**src/rtl/zint_pkg.sv**
```systemverilog
// Shared constants for the ZX-bus interrupt controller: register map,
// CONTROL bit positions and the /INT pulse state encoding.
package zint_pkg;

   // Register select values on cfg_addr
   localparam logic [1:0] ZINT_ENABLE  = 2'd0;
   localparam logic [1:0] ZINT_EDGE    = 2'd1;
   localparam logic [1:0] ZINT_PENDING = 2'd2;
   localparam logic [1:0] ZINT_CONTROL = 2'd3;

   // CONTROL register bit positions
   localparam int CTRL_GEN    = 0;
   localparam int CTRL_PULSE  = 1;
   localparam int CTRL_VEC_LO = 4;

   // /INT driver state: idle, driving the pulse, waiting for the request to drop
   typedef enum logic [1:0] {
      ST_IDLE  = 2'd0,
      ST_PULSE = 2'd1,
      ST_WAIT  = 2'd2
   } pulse_state_t;

endpackage

```
**src/rtl/zint_sync.sv**
```systemverilog
// Per-bit synchroniser for raw interrupt lines with polarity normalisation
// and rising-edge detect on the synchronised value.
module zint_sync
   import zint_pkg::*;
#(
   parameter int             W      = 2,
   parameter int             STAGES = 2,
   parameter logic [W-1:0]   POL    = '0
) (
   input  logic         fclk,
   input  logic         rst_n,
   input  logic [W-1:0] din,
   output logic [W-1:0] s,
   output logic [W-1:0] rise
);

   logic [W-1:0] chain [STAGES];
   logic [W-1:0] prev;

   // Shift the normalised (1 = active) inputs through the synchroniser chain
   always_ff @(posedge fclk) begin
      if (!rst_n) begin
         for (int k = 0; k < STAGES; k++) chain[k] <= '0;
         prev <= '0;
      end else begin
         chain[0] <= din ^ POL;
         for (int k = 1; k < STAGES; k++) chain[k] <= chain[k-1];
         prev <= chain[STAGES-1];
      end
   end

   assign s    = chain[STAGES-1];
   assign rise = s & ~prev;

endmodule

```
**src/rtl/zint_ctrl.sv**
```systemverilog
// ZX-bus interrupt controller: latches edge/level events per source, masks
// them, and drives the /INT request either as a level or a fixed pulse.
// CPU side: cfg_we is a single-cycle write strobe with no back-pressure; the
// write takes effect on the fclk edge that samples it. Reads are combinational.
module zint_ctrl
   import zint_pkg::*;
#(
   parameter int                NSRC        = 2,
   parameter logic [NSRC-1:0]   SRC_POL     = NSRC'(2'b01),
   parameter int                SYNC_STAGES = 2,
   parameter int                PULSE_LEN   = 32
) (
   input  logic            fclk,
   input  logic            rst_n,
   input  logic [NSRC-1:0] src_in,
   input  logic            cfg_we,
   input  logic [1:0]      cfg_addr,
   input  logic [7:0]      cfg_wdata,
   output logic [7:0]      cfg_rdata,
   output logic            int_req,
   output logic            zint_oe,
   output logic [2:0]      irq_vec,
   output logic [1:0]      dbg_state
);

   localparam logic [7:0] PULSE_INIT = 8'(PULSE_LEN - 1);

   logic [NSRC-1:0] s, rise;
   logic [NSRC-1:0] enable_r, edge_r, pending_r;
   logic [NSRC-1:0] active, clr;
   logic            gen_r, pulse_r;
   logic [2:0]      irq_vec_c;
   logic            gated, ctrl_wr, abort;
   logic [7:0]      cnt;
   pulse_state_t    state;

   zint_sync #(
      .W      (NSRC),
      .STAGES (SYNC_STAGES),
      .POL    (SRC_POL)
   ) u_sync (
      .fclk  (fclk),
      .rst_n (rst_n),
      .din   (src_in),
      .s     (s),
      .rise  (rise)
   );

   assign clr     = (cfg_we && cfg_addr == ZINT_PENDING) ? cfg_wdata[NSRC-1:0] : '0;
   assign ctrl_wr = cfg_we && cfg_addr == ZINT_CONTROL;
   // Turning GEN off or switching mode restarts the driver from idle
   assign abort   = ctrl_wr && (!cfg_wdata[CTRL_GEN] || (cfg_wdata[CTRL_PULSE] != pulse_r));

   // CPU-writable configuration registers
   always_ff @(posedge fclk) begin
      if (!rst_n) begin
         enable_r <= '0;
         edge_r   <= '0;
         gen_r    <= 1'b0;
         pulse_r  <= 1'b0;
      end else if (cfg_we) begin
         case (cfg_addr)
            ZINT_ENABLE:  enable_r <= cfg_wdata[NSRC-1:0];
            ZINT_EDGE:    edge_r   <= cfg_wdata[NSRC-1:0];
            ZINT_CONTROL: begin
               gen_r   <= cfg_wdata[CTRL_GEN];
               pulse_r <= cfg_wdata[CTRL_PULSE];
            end
            default: ;
         endcase
      end
   end

   // Pending latch: edge sources hold until cleared (a new edge wins), level sources track s
   always_ff @(posedge fclk) begin
      if (!rst_n) begin
         pending_r <= '0;
      end else begin
         for (int i = 0; i < NSRC; i++) begin
            if (edge_r[i]) begin
               if (rise[i])     pending_r[i] <= 1'b1;
               else if (clr[i]) pending_r[i] <= 1'b0;
            end else begin
               pending_r[i] <= s[i];
            end
         end
      end
   end

   assign active  = pending_r & enable_r;
   assign int_req = |active;
   assign gated   = int_req & gen_r;

   // Lowest-numbered active source wins
   always_comb begin
      irq_vec_c = '0;
      for (int i = NSRC - 1; i >= 0; i--) begin
         if (active[i]) irq_vec_c = 3'(i);
      end
   end

   assign irq_vec = irq_vec_c;

   // Register read mux; bits above NSRC read as zero
   always_comb begin
      cfg_rdata = '0;
      case (cfg_addr)
         ZINT_ENABLE:  cfg_rdata = 8'(enable_r);
         ZINT_EDGE:    cfg_rdata = 8'(edge_r);
         ZINT_PENDING: cfg_rdata = 8'(pending_r);
         ZINT_CONTROL: begin
            cfg_rdata[CTRL_GEN]                 = gen_r;
            cfg_rdata[CTRL_PULSE]               = pulse_r;
            cfg_rdata[CTRL_VEC_LO+2:CTRL_VEC_LO] = irq_vec_c;
         end
         default: cfg_rdata = '0;
      endcase
   end

   // /INT driver: level follows gated one cycle late, pulse mode emits PULSE_LEN cycles per rising request
   always_ff @(posedge fclk) begin
      if (!rst_n || abort) begin
         state   <= ST_IDLE;
         cnt     <= '0;
         zint_oe <= 1'b0;
      end else begin
         case (state)
            ST_IDLE: begin
               if (pulse_r) begin
                  if (gated) begin
                     state   <= ST_PULSE;
                     cnt     <= PULSE_INIT;
                     zint_oe <= 1'b1;
                  end else begin
                     zint_oe <= 1'b0;
                  end
               end else begin
                  zint_oe <= gated;
               end
            end
            ST_PULSE: begin
               if (cnt == 8'd0) begin
                  state   <= ST_WAIT;
                  zint_oe <= 1'b0;
               end else begin
                  cnt <= cnt - 8'd1;
               end
            end
            ST_WAIT: begin
               zint_oe <= 1'b0;
               if (!gated) state <= ST_IDLE;
            end
            default: begin
               state   <= ST_IDLE;
               zint_oe <= 1'b0;
            end
         endcase
      end
   end

   assign dbg_state = state;

endmodule
```
**config.mk**
```make
export PLATFORM = asap7
export DESIGN_NAME = zint_ctrl
export DESIGN_NICKNAME = d
export VERILOG_FILES = /design/src/rtl/zint_pkg.sv /design/src/rtl/zint_sync.sv /design/src/rtl/zint_ctrl.sv
export SDC_FILE = /design/constraint.sdc
export NUM_CORES = 1
export LEC_CHECK = 0
export ABC_CLOCK_PERIOD_IN_PS = 860
export BUFFER_PORTS_ARGS = -buffer_cell BUFx2_ASAP7_75t_R
export CORE_ASPECT_RATIO = 1.25
export CORE_MARGIN = 0.5
export CORE_UTILIZATION = 60
export CORNER = WC
export CTS_BUF_LIST = BUFx16f_ASAP7_75t_R
export CTS_CLUSTER_DIAMETER = 25
export DETAILED_ROUTE_END_ITERATION = 10
export GPL_TIMING_DRIVEN = 0
export PLACE_DENSITY = 0.95
export SLEW_MARGIN = 15
export SYNTH_ARGS = -nofsm -noshare
export SYNTH_HDL_FRONTEND = slang
export SYNTH_HIERARCHICAL = 1
export SYNTH_MINIMUM_KEEP_SIZE = 0
export SYNTH_SLANG_ARGS = --single-unit
```
**constraint.sdc**
```tcl
# times in ps, capacitances in fF
create_clock -name fclk -period 860 [get_ports fclk]
set_clock_uncertainty 15 [all_clocks]
set_input_delay 129 -clock fclk [delete_from_list [all_inputs] [get_ports fclk]]
set_output_delay 129 -clock fclk [all_outputs]
set_load 3 [all_outputs]
```
==> flow_summary.ini, run 1 <==
[final_layout]
area_growth_pct = 18.68
fillerInstances = 173
fin_nets = 209
layout-drive-gt1-share = 0.4715
instances_no_fill = 241
diodes = 0
final_cell_mix = BUFx2 (36), DFFHQNx1 (25), INVx1 (21)
layout_commonest_cell = BUFx2

[routing]
wl_m3_um = 195
wl_per_cell_um = 1.432
dr.pass1.iters = 2
drc = 0
wl_m2_um = 119
ant_nets = 0
first_iter_violations = 24
via_per_inst = 6.062
dr_total_vias = 1461
wl_m4_um = 20
wirelength_um = 345

[logic_synthesis]
synthFlopType = DFFHQNx1
syn_area_sq_um = 20.53
yosys_warnings = 33
ys_seq_area_frac = 0.3551
async_flop_share = 0
synth_cell_types = 32
synth_area_per_cell_sq_um = 0.1229
synth-seq-cells = 25
syn_inst = 167

[clock_tree]
path_clk_slew_ps = 17
post-cts-setup-buffer-count = 0
cts.sinks = 25
hold_buffers = 0
clk_path_buf_depth = 2
ctsResizeCount = 0
clkLatencyLatePin_ps = 51
cts_root_buffer = BUFx16f
cts_tree = done
htreeDepth = 1
numCtsBuffers = 3

[timing]
finalCritPeriodShare = 0.5901
hold_viol = 0
slew_headroom = 0.6059
max_freq_ghz = 1.970
slew_violations = 0
min_period_ps = 507.5
fin_tns_setup_ps = 0
setup_viol = 0
rsz0062_at_grt = false
hold-worst-slack_ps = 77.02
tightest_slew_ps = 126.1

[power_and_ir_drop]
p_per_area_nw_per_um2 = 2659
combPwrFrac = 0.109
p_sw_frac = 0.2121
p_leak_nw = 373.5
seq_power_share = 0.447
p_int_w = 0.00005068
p_switching_w = 0.00001374
ir_drop_mv = 1.696
p_clk_frac = 0.443

[place]
placed_cells = 237
portBuffers = 16
routabilityCongestion = 0.4827
dp_hpwl_um = 262

[run]
cap_violations = 0

[floorplan]
core_area_sq_um = 33.59
fp.dieW_um = 6.231
ios = 30
fp.dieH_um = 7.539
rows = 24
initial_core_util = 0.6111
dieArea_sq_um = 46.98

[outcome]
status = finished, final reports clean

[setup_path]
arrival_ps = 364
critPathBufInv = 3
cp_slowest_cell = BUFx2
worstPathCellList = BUFx2 > BUFx2 > NAND2x1 > OA211x2 > AO21x1 > BUFx2
criticalPathCategory = input pin to primary output
end_kind = primary output
cp_data_required_time_ps = 716
crit_fanout = 10
slowest_delay_ps = 55
crit_top_cell = BUFx2
cp-start-kind = input pin
crit_family = buffers and inverters

[global_route]
grt_use_total = 0.1012
busiest_layer = M3
grt_util_m3 = 0.2212
grt_pass1_wl_um = 595
grt_max_degree = 16
m4_usage = 0.02216
use_m2 = 0.2071
first_global_vias = 1468
grt-ovfl-total = 0

[min_path]
hp-class = register to register
## tightest hold or removal path: stages, from the launching register on
cell	delay [ps]
DFFHQNx1	70
INVx1	13
AND2x2	29
## metal layers
layer | up-vias | part of all wire
M2 | 771 | 0.34
M4 | 17 | 0.058
M5 | 0 | 0.029
M3 | 82 | 0.57
M7 | - | 0
M1 | 591 | -
M6 | 0 | 0
## registers in the layout, summed over array words and instances (netlist names)
name,cells
pending_r,2
edge_r,2
zint_oe,1
dbg_state,2
gen_r,1
u_sync/chain,4
cnt,8
u_sync/prev,2
pulse_r,1
enable_r,2
## area by class of cell
class                      instances  area [sq um]  share of cell area
multi-input combinational         92         9.842              0.4039
sequential                        25         7.290              0.2992
buffer                            26         2.245             0.09216
tap                               48         1.400             0.05745
timing repair buffer              16         1.166             0.04788
inverter                          23         1.108             0.04548
clock buffer                       3        0.9623             0.03950
tie                                7        0.3062             0.01257
clock inverter                     1       0.04374            0.001795
## worst paths after layout
path	startpoint	to	slack (ps)	cells after the start
worst max-delay path	cfg_addr[1]	cfg_rdata[0]	353	6
worst min-delay path	u_sync/chain[0][0]$_SDFF_PN0_	u_sync/chain[0][2]$_SDFF_PN0_	77	2
worst max register to register	cnt[0]$_SDFFE_PP0P_	cnt[4]$_SDFFE_PP0P_	459	5
worst min register to register	u_sync/chain[0][0]$_SDFF_PN0_	u_sync/chain[0][2]$_SDFF_PN0_	77	2
## kinds of logic (layout without fill, tap and decap cells)
kind of cell,Yosys count,count (layout),share of synthesized area
simple gates,55,55,0.2692
buf+inv,49,69,0.1634
compound gates,36,36,0.2024
flops,25,25,0.3551
other cells,1,7,0.002131
xor+xnor,1,1,0.007813
## stage by stage
| step | power [W] | util | instance area (sq um) | worst slack (ps) |
|---|---|---|---|---|
| after floorplan | 0.00003499 | - | 20.79 | 428.5 |
| after global placement | 0.00003655 | 0.6953 | 23.36 | 358.8 |
| after detailed placement | 0.00003669 | 0.6953 | 23.36 | 353.3 |
| after CTS | 0.00006479 | 0.7253 | 24.36 | 352.2 |
| after global routing | 0.00006606 | 0.7253 | 24.36 | 342.7 |
| final | 0.00006479 | 0.7253 | 24.36 | 352.5 |
## power groups by stage
stage          clock network, W  registers (W)    logic, W
6_report              0.0000287      0.0000290  0.00000709
3_5_place_dp                  0      0.0000297  0.00000702
3_3_place_gp                  0      0.0000297  0.00000689
2_1_floorplan                 0      0.0000296  0.00000541
5_1_grt               0.0000296      0.0000290  0.00000742
4_1_cts               0.0000287      0.0000290  0.00000705
## cell usage after synthesis, types with 2 or more instances
| cell | count | area share |
|---|---|---|
| OAI21x1 | 2 | 0.011 |
| AND2x2 | 11 | 0.047 |
| OR2x2 | 2 | 0.0085 |
| BUFx2 | 20 | 0.071 |
| INVx4 | 2 | 0.0085 |
| NAND2x1 | 9 | 0.038 |
| AND4x1 | 5 | 0.025 |
| OAI22x1 | 2 | 0.014 |
| INVx1 | 20 | 0.043 |
| AO21x1 | 8 | 0.034 |
| AOI211x1 | 2 | 0.017 |
| AND3x1 | 7 | 0.030 |
| AND4x2 | 2 | 0.011 |
| OR3x1 | 6 | 0.026 |
| OA22x2 | 2 | 0.014 |
| NOR2x1 | 4 | 0.017 |
| OA21x2 | 3 | 0.015 |
| BUFx6f | 4 | 0.028 |
| OA211x2 | 16 | 0.091 |
| DFFHQNx1 | 25 | 0.36 |
| AND2x4 | 4 | 0.028 |
(Power assumes the default switching activity.)
==> run 2, diff against run 1 <==
- ABC_AREA: not set -> 1
- ABC_CLOCK_PERIOD_IN_PS: 860 -> 480
- CORE_UTILIZATION: 60 -> 56
- PLACE_DENSITY: 0.95 -> 0.92
- clock period: 860 -> 480 ps (I/O delays scaled with it)
==> run 2 against run 1 <==
  * Non-clock buffer count decreased by 11
  * Cell area increased by 4.0%
  * Global-route usage decreased by 1.8 points
  * First-iteration DRC count decreased by 50%
  * Sequential share of layout area decreased by 1.2 points
  * Total power increased by 97%
  * Synthesized cell count increased by 7.8%
  * Wire length decreased by 8.7%
  * Via count decreased by 2.1%
  * Sequential cell count unchanged
  * Synthesized area increased by 3.5%
  * Combinational power increased by 75%
  * Largest power group is now the clock network
==> flow_summary.ini, run 2 <==
[outcome]
status = finished, final reports clean

[clock_tree]
path_clk_slew_ps = 17
ctsResizeCount = 0
htreeDepth = 1
clk_path_buf_depth = 2
clkLatencyLatePin_ps = 52
cts_root_buffer = BUFx16f
cts_tree = done
numCtsBuffers = 3
cts.sinks = 25
hold_buffers = 0
post-cts-setup-buffer-count = 0

[timing]
finalCritPeriodShare = 0.8921
rsz0062_at_grt = false
min_period_ps = 428.2
hold_viol = 0
fin_tns_setup_ps = 0
slew_headroom = 0.5387
max_freq_ghz = 2.335
hold-worst-slack_ps = 22.55
slew_violations = 0
setup_viol = 0
tightest_slew_ps = 147.6

[logic_synthesis]
synth_top_area_frac = 0.3432
synth-seq-cells = 25
synth_area_per_cell_sq_um = 0.1180
yosys-top-cells-area = DFFHQNx1 (34%), NAND2x1 (7.0%), OAI21x1 (6.6%)
synth_top_area_cell = DFFHQNx1
syn_inst = 180
ys_seq_area_frac = 0.3432
syn_area_sq_um = 21.24
synthFlopType = DFFHQNx1
synth_cell_types = 25
async_flop_share = 0
yosys_warnings = 33
synth_most_common_cell = INVx1
synth_commonest_cells = INVx1 (31), DFFHQNx1 (25), NAND2x1 (17)

[global_route]
grt_use_total = 0.08356
grt_util_m3 = 0.1888
m4_usage = 0.01493
grt_pass1_wl_um = 542
busiest_layer = M3
first_global_vias = 1362
grt-ovfl-total = 0
use_m2 = 0.1638
grt_max_degree = 16

[place]
placed_cells = 251
dp_hpwl_um = 240.9
portBuffers = 15
routabilityCongestion = 0.4804

[routing]
drc = 0
wl_per_cell_um = 1.235
wirelength_um = 315
via_per_inst = 5.608
ant_nets = 0
dr_total_vias = 1430
first_iter_violations = 12
dr.pass1.iters = 2

[final_layout]
regMostFlops = cnt
instances_no_fill = 255
diodes = 0
fin_nets = 221
layout-drive-gt1-share = 0.3171
final_util = 0.6883
largest_reg_flops = 8
area_growth_pct = 19.29
final_cell_mix = INVx1 (31), BUFx2 (31), DFFHQNx1 (25)
fillerInstances = 195
largest_registers = cnt x8, u_sync/chain x4

[setup_path]
cp-start-kind = register
end_kind = register
critPathBufInv = 0
cp_data_required_time_ps = 510
cp_slowest_cell = DFFHQNx1
worstPathCellList = NAND2x2 > NOR2x2 > AOI21x1 > AOI21x1 > NAND2x1 > AOI21x1
arrival_ps = 458
criticalPathCategory = register to register
crit_family = compound AO/OA/AOI/OAI gates
crit_top_cell = AOI21x1
slowest_delay_ps = 104
crit_fanout = 8

[power_and_ir_drop]
p_clk_frac = 0.497
p_int_w = 0.0001006
combPwrFrac = 0.097
p_per_area_nw_per_um2 = 5031
p_leak_nw = 332.8
p_switching_w = 0.00002653
ir_drop_mv = 3.012
p_sw_frac = 0.2081
seq_power_share = 0.406

[floorplan]
ios = 30
core_area_sq_um = 36.81
fp.dieW_um = 6.508
rows = 25
initial_core_util = 0.5770
dieArea_sq_um = 51.32
fp.dieH_um = 7.885

[min_path]
hp-class = input pin to register

[run]
cap_violations = 0
==> run 2: cell count changes in the layout (fill, tap and decap cells not counted), moves of 5 or more <==
cell     change
AOI21x1     +10
AND4x1       -5
INVx1       +10
AND2x2       -7
BUFx2        -5
OAI21x1     +10
NOR2x1      +10
OA211x2     -10
NOR2x2       +6
NAND2x1      +8
==> run 2: layer usage <==
metal / part of all wire / routed length [um] / up-vias
M7: 0 / 0 / -
M6: 0 / 0 / 0
M5: 0.032 / 10 / 0
M4: 0.044 / 14 / 17
M3: 0.57 / 179 / 57
M2: 0.35 / 110 / 754
M1: - / - / 602
==> run 2: area by class of cell <==
| class | count | area, sq um | share of cell area |
|---|---|---|---|
| repair buffers | 15 | 1.094 | 0.04315 |
| plain buffers | 16 | 1.166 | 0.04603 |
| tie cells | 7 | 0.3062 | 0.01208 |
| well taps | 50 | 1.458 | 0.05754 |
| flip-flops and latches | 25 | 7.290 | 0.2877 |
| clock buffers | 4 | 1.283 | 0.05063 |
| inverters | 34 | 1.589 | 0.06272 |
| multi-input cells | 104 | 11.15 | 0.4402 |
==> run 2: final timing paths <==
kind                            slack (ps)  depth (start not counted)                             to                     startpoint
worst max-delay path                    52                          6            cnt[0]$_SDFFE_PP0P_            cnt[1]$_SDFFE_PP0P_
worst min-delay path                    23                          2  u_sync/chain[0][0]$_SDFF_PN0_                      src_in[0]
worst max register to register          52                          6            cnt[0]$_SDFFE_PP0P_            cnt[1]$_SDFFE_PP0P_
worst min register to register          65                          1  u_sync/chain[0][2]$_SDFF_PN0_  u_sync/chain[0][0]$_SDFF_PN0_
==> run 2: logic make-up after synthesis <==
family / count (synthesis) / synth area share
simple gates: 60 / 0.2835
compound gates: 43 / 0.2340
flops: 25 / 0.3432
xor+xnor: 1 / 0.007550
buf+inv: 50 / 0.1297
other cells: 1 / 0.002059
==> run 2: power by group through the flow <==
stage	Clock [W]	Combinational, W	Sequential, W
global placement	0	0.0000122	0.0000530
detailed placement	0	0.0000123	0.0000530
finish	0.0000634	0.0000124	0.0000517
CTS	0.0000634	0.0000124	0.0000518
global route	0.0000649	0.0000130	0.0000517
floorplan	0	0.00000984	0.0000528
==> run 2: worst register-to-register path: stages, from the launching register on <==
cell and delay (ps):
DFFHQNx1 104, NAND2x2 49, NOR2x2 34, AOI21x1 74, AOI21x1 87, NAND2x1 41, AOI21x1 18
==> run 2: through the flow <==
stage	power, W	instance area (sq um)	worst slack [ps]
3_5_place_dp	0.00006530	24.06	59.51
4_1_cts	0.0001276	25.34	53.78
3_3_place_gp	0.00006520	24.06	60.15
6_report	0.0001275	25.34	51.78
5_1_grt	0.0001296	25.34	34.40
2_1_floorplan	0.00006268	21.51	96.69
==> run 3, diff against run 2 <==
- MAX_ROUTING_LAYER: not set -> M5
==> run 3 against run 2 <==
  * Sequential share of layout area did not move
  * Wire length unchanged
  * Total power about the same
  * Via count decreased by 1.8%
==> flow_summary.ini, run 3 (same netlist as run 2, synthesis figures left out) <==
[timing]
slew_headroom = 0.5540
hold-worst-slack_ps = 22.83
hold_viol = 0
fin_tns_setup_ps = 0
finalWorstSetupSlack_ps = 54.89
min_period_ps = 425.1
setup_viol = 0
tightest_slew_ps = 142.7
rsz0062_at_grt = false
slew_violations = 0
max_freq_ghz = 2.352
finalCritPeriodShare = 0.8856

[place]
routabilityCongestion = 0.5215
place_area_sq_um = 24.06
dp_hpwl_um = 240.9
portBuffers = 15
place_ws_ps = 59.44

[final_layout]
diodes = 0
largest_registers = cnt x8, u_sync/chain x4
fillerInstances = 195
regMostFlops = cnt
layout-drive-gt1-share = 0.3171
largest_reg_flops = 8
area_growth_pct = 19.29
multi_input_area_sq_um = 11.15
seqCellArea_sq_um = 7.290
final_cell_mix = INVx1 (31), BUFx2 (31), DFFHQNx1 (25)
fin_nets = 221
fin_area_sq_um = 25.34

[routing]
dr_total_vias = 1404
ant_nets = 0
wirelength_um = 315
wl_m2_um = 111
dr.pass1.iters = 3
wl_m3_um = 179
wl_per_cell_um = 1.235
wl_m4_um = 14
drc = 0
first_iter_violations = 7
via_per_inst = 5.506

[clock_tree]
ctsResizeCount = 0
numCtsBuffers = 3
hold_buffers = 0
path_clk_slew_ps = 17
cts_tree = done
cts_root_buffer = BUFx16f
clk_path_buf_depth = 2
clkLatencyLatePin_ps = 51
cts.sinks = 25
htreeDepth = 1
post-cts-setup-buffer-count = 0

[floorplan]
fp.dieW_um = 6.508
dieArea_sq_um = 51.32
fp.dieH_um = 7.885
initial_core_util = 0.5770
core_area_sq_um = 36.81
ios = 30
rows = 25

[global_route]
grt_max_degree = 16
grt_use_total = 0.1079
busiest_layer = M3
grt-ovfl-total = 0
use_m2 = 0.1669
grt_pass1_wl_um = 543
first_global_vias = 1358
grt_util_m3 = 0.1863
m4_usage = 0.01410

[setup_path]
cp-start-kind = register
cp_data_required_time_ps = 510
crit_fanout = 8
cp_slowest_cell = DFFHQNx1
crit_top_cell = AOI21x1
crit_family = compound AO/OA/AOI/OAI gates
end_kind = register
critPathBufInv = 0
worstPathCellList = NAND2x2 > NOR2x2 > AOI21x1 > AOI21x1 > NAND2x1 > AOI21x1
arrival_ps = 455
criticalPathCategory = register to register
slowest_delay_ps = 104

[power_and_ir_drop]
ir_drop_mv = 3.009
p_per_area_nw_per_um2 = 5028
p_leak_nw = 332.8
power_w = 0.0001274

[outcome]
status = finished, final reports clean

[run]
cap_violations = 0

[min_path]
hp-class = input pin to register
-- run 3: cell counts in the layout (fill, tap and decap cells not counted) --
Identical to the previous run, type by type.
-- run 3: through the flow --
| step | util | std cells |
|---|---|---|
| 5_1_grt | 0.6883 | 255 |
| 3_3_place_gp | 0.6535 | 251 |
| 6_report | 0.6883 | 255 |
| 3_5_place_dp | 0.6535 | 251 |
| 4_1_cts | 0.6883 | 255 |
| 2_1_floorplan | - | 186 |
-- run 3: layout make-up --
cell class / instances / share of cell area
buffer: 16 / 0.04603
clock buffer: 4 / 0.05063
inverter: 34 / 0.06272
multi-input combinational: 104 / 0.4402
sequential: 25 / 0.2877
tap: 50 / 0.05754
tie: 7 / 0.01208
timing repair buffer: 15 / 0.04315
-- run 3: routing by layer --
| metal | vias to the layer above | part of all wire |
|---|---|---|
| M7 | - | 0 |
| M6 | 0 | 0 |
| M5 | 0 | 0.032 |
| M4 | 17 | 0.044 |
| M3 | 49 | 0.57 |
| M2 | 736 | 0.35 |
| M1 | 602 | - |
-- run 3: final timing paths --
kind              depth (start not counted)  slack (ps)                             to                     startpoint
setup / recovery                          6          55            cnt[0]$_SDFFE_PP0P_            cnt[1]$_SDFFE_PP0P_
hold / removal                            2          23  u_sync/chain[0][0]$_SDFF_PN0_                      src_in[0]
setup reg to reg                          6          55            cnt[0]$_SDFFE_PP0P_            cnt[1]$_SDFFE_PP0P_
hold reg to reg                           1          65  u_sync/chain[0][2]$_SDFF_PN0_  u_sync/chain[0][0]$_SDFF_PN0_
-- run 3: worst reg2reg max path: cells and delay by family, from the launching register on --
family / cells / stage delay [ps]
AOI/OAI and AO/OA: 3 / 177
DFF: 1 / 104
and+or+nand+nor: 3 / 123
-- run 3: report_power, final --
part / switching (W) / leakage [nW] / internal, W
registers: 0.00000124 / 65.2 / 0.0000504
logic: 0.00000683 / 239 / 0.00000530
clock network: 0.0000184 / 28.3 / 0.0000449
total: 0.0000264 / 333 / 0.000101
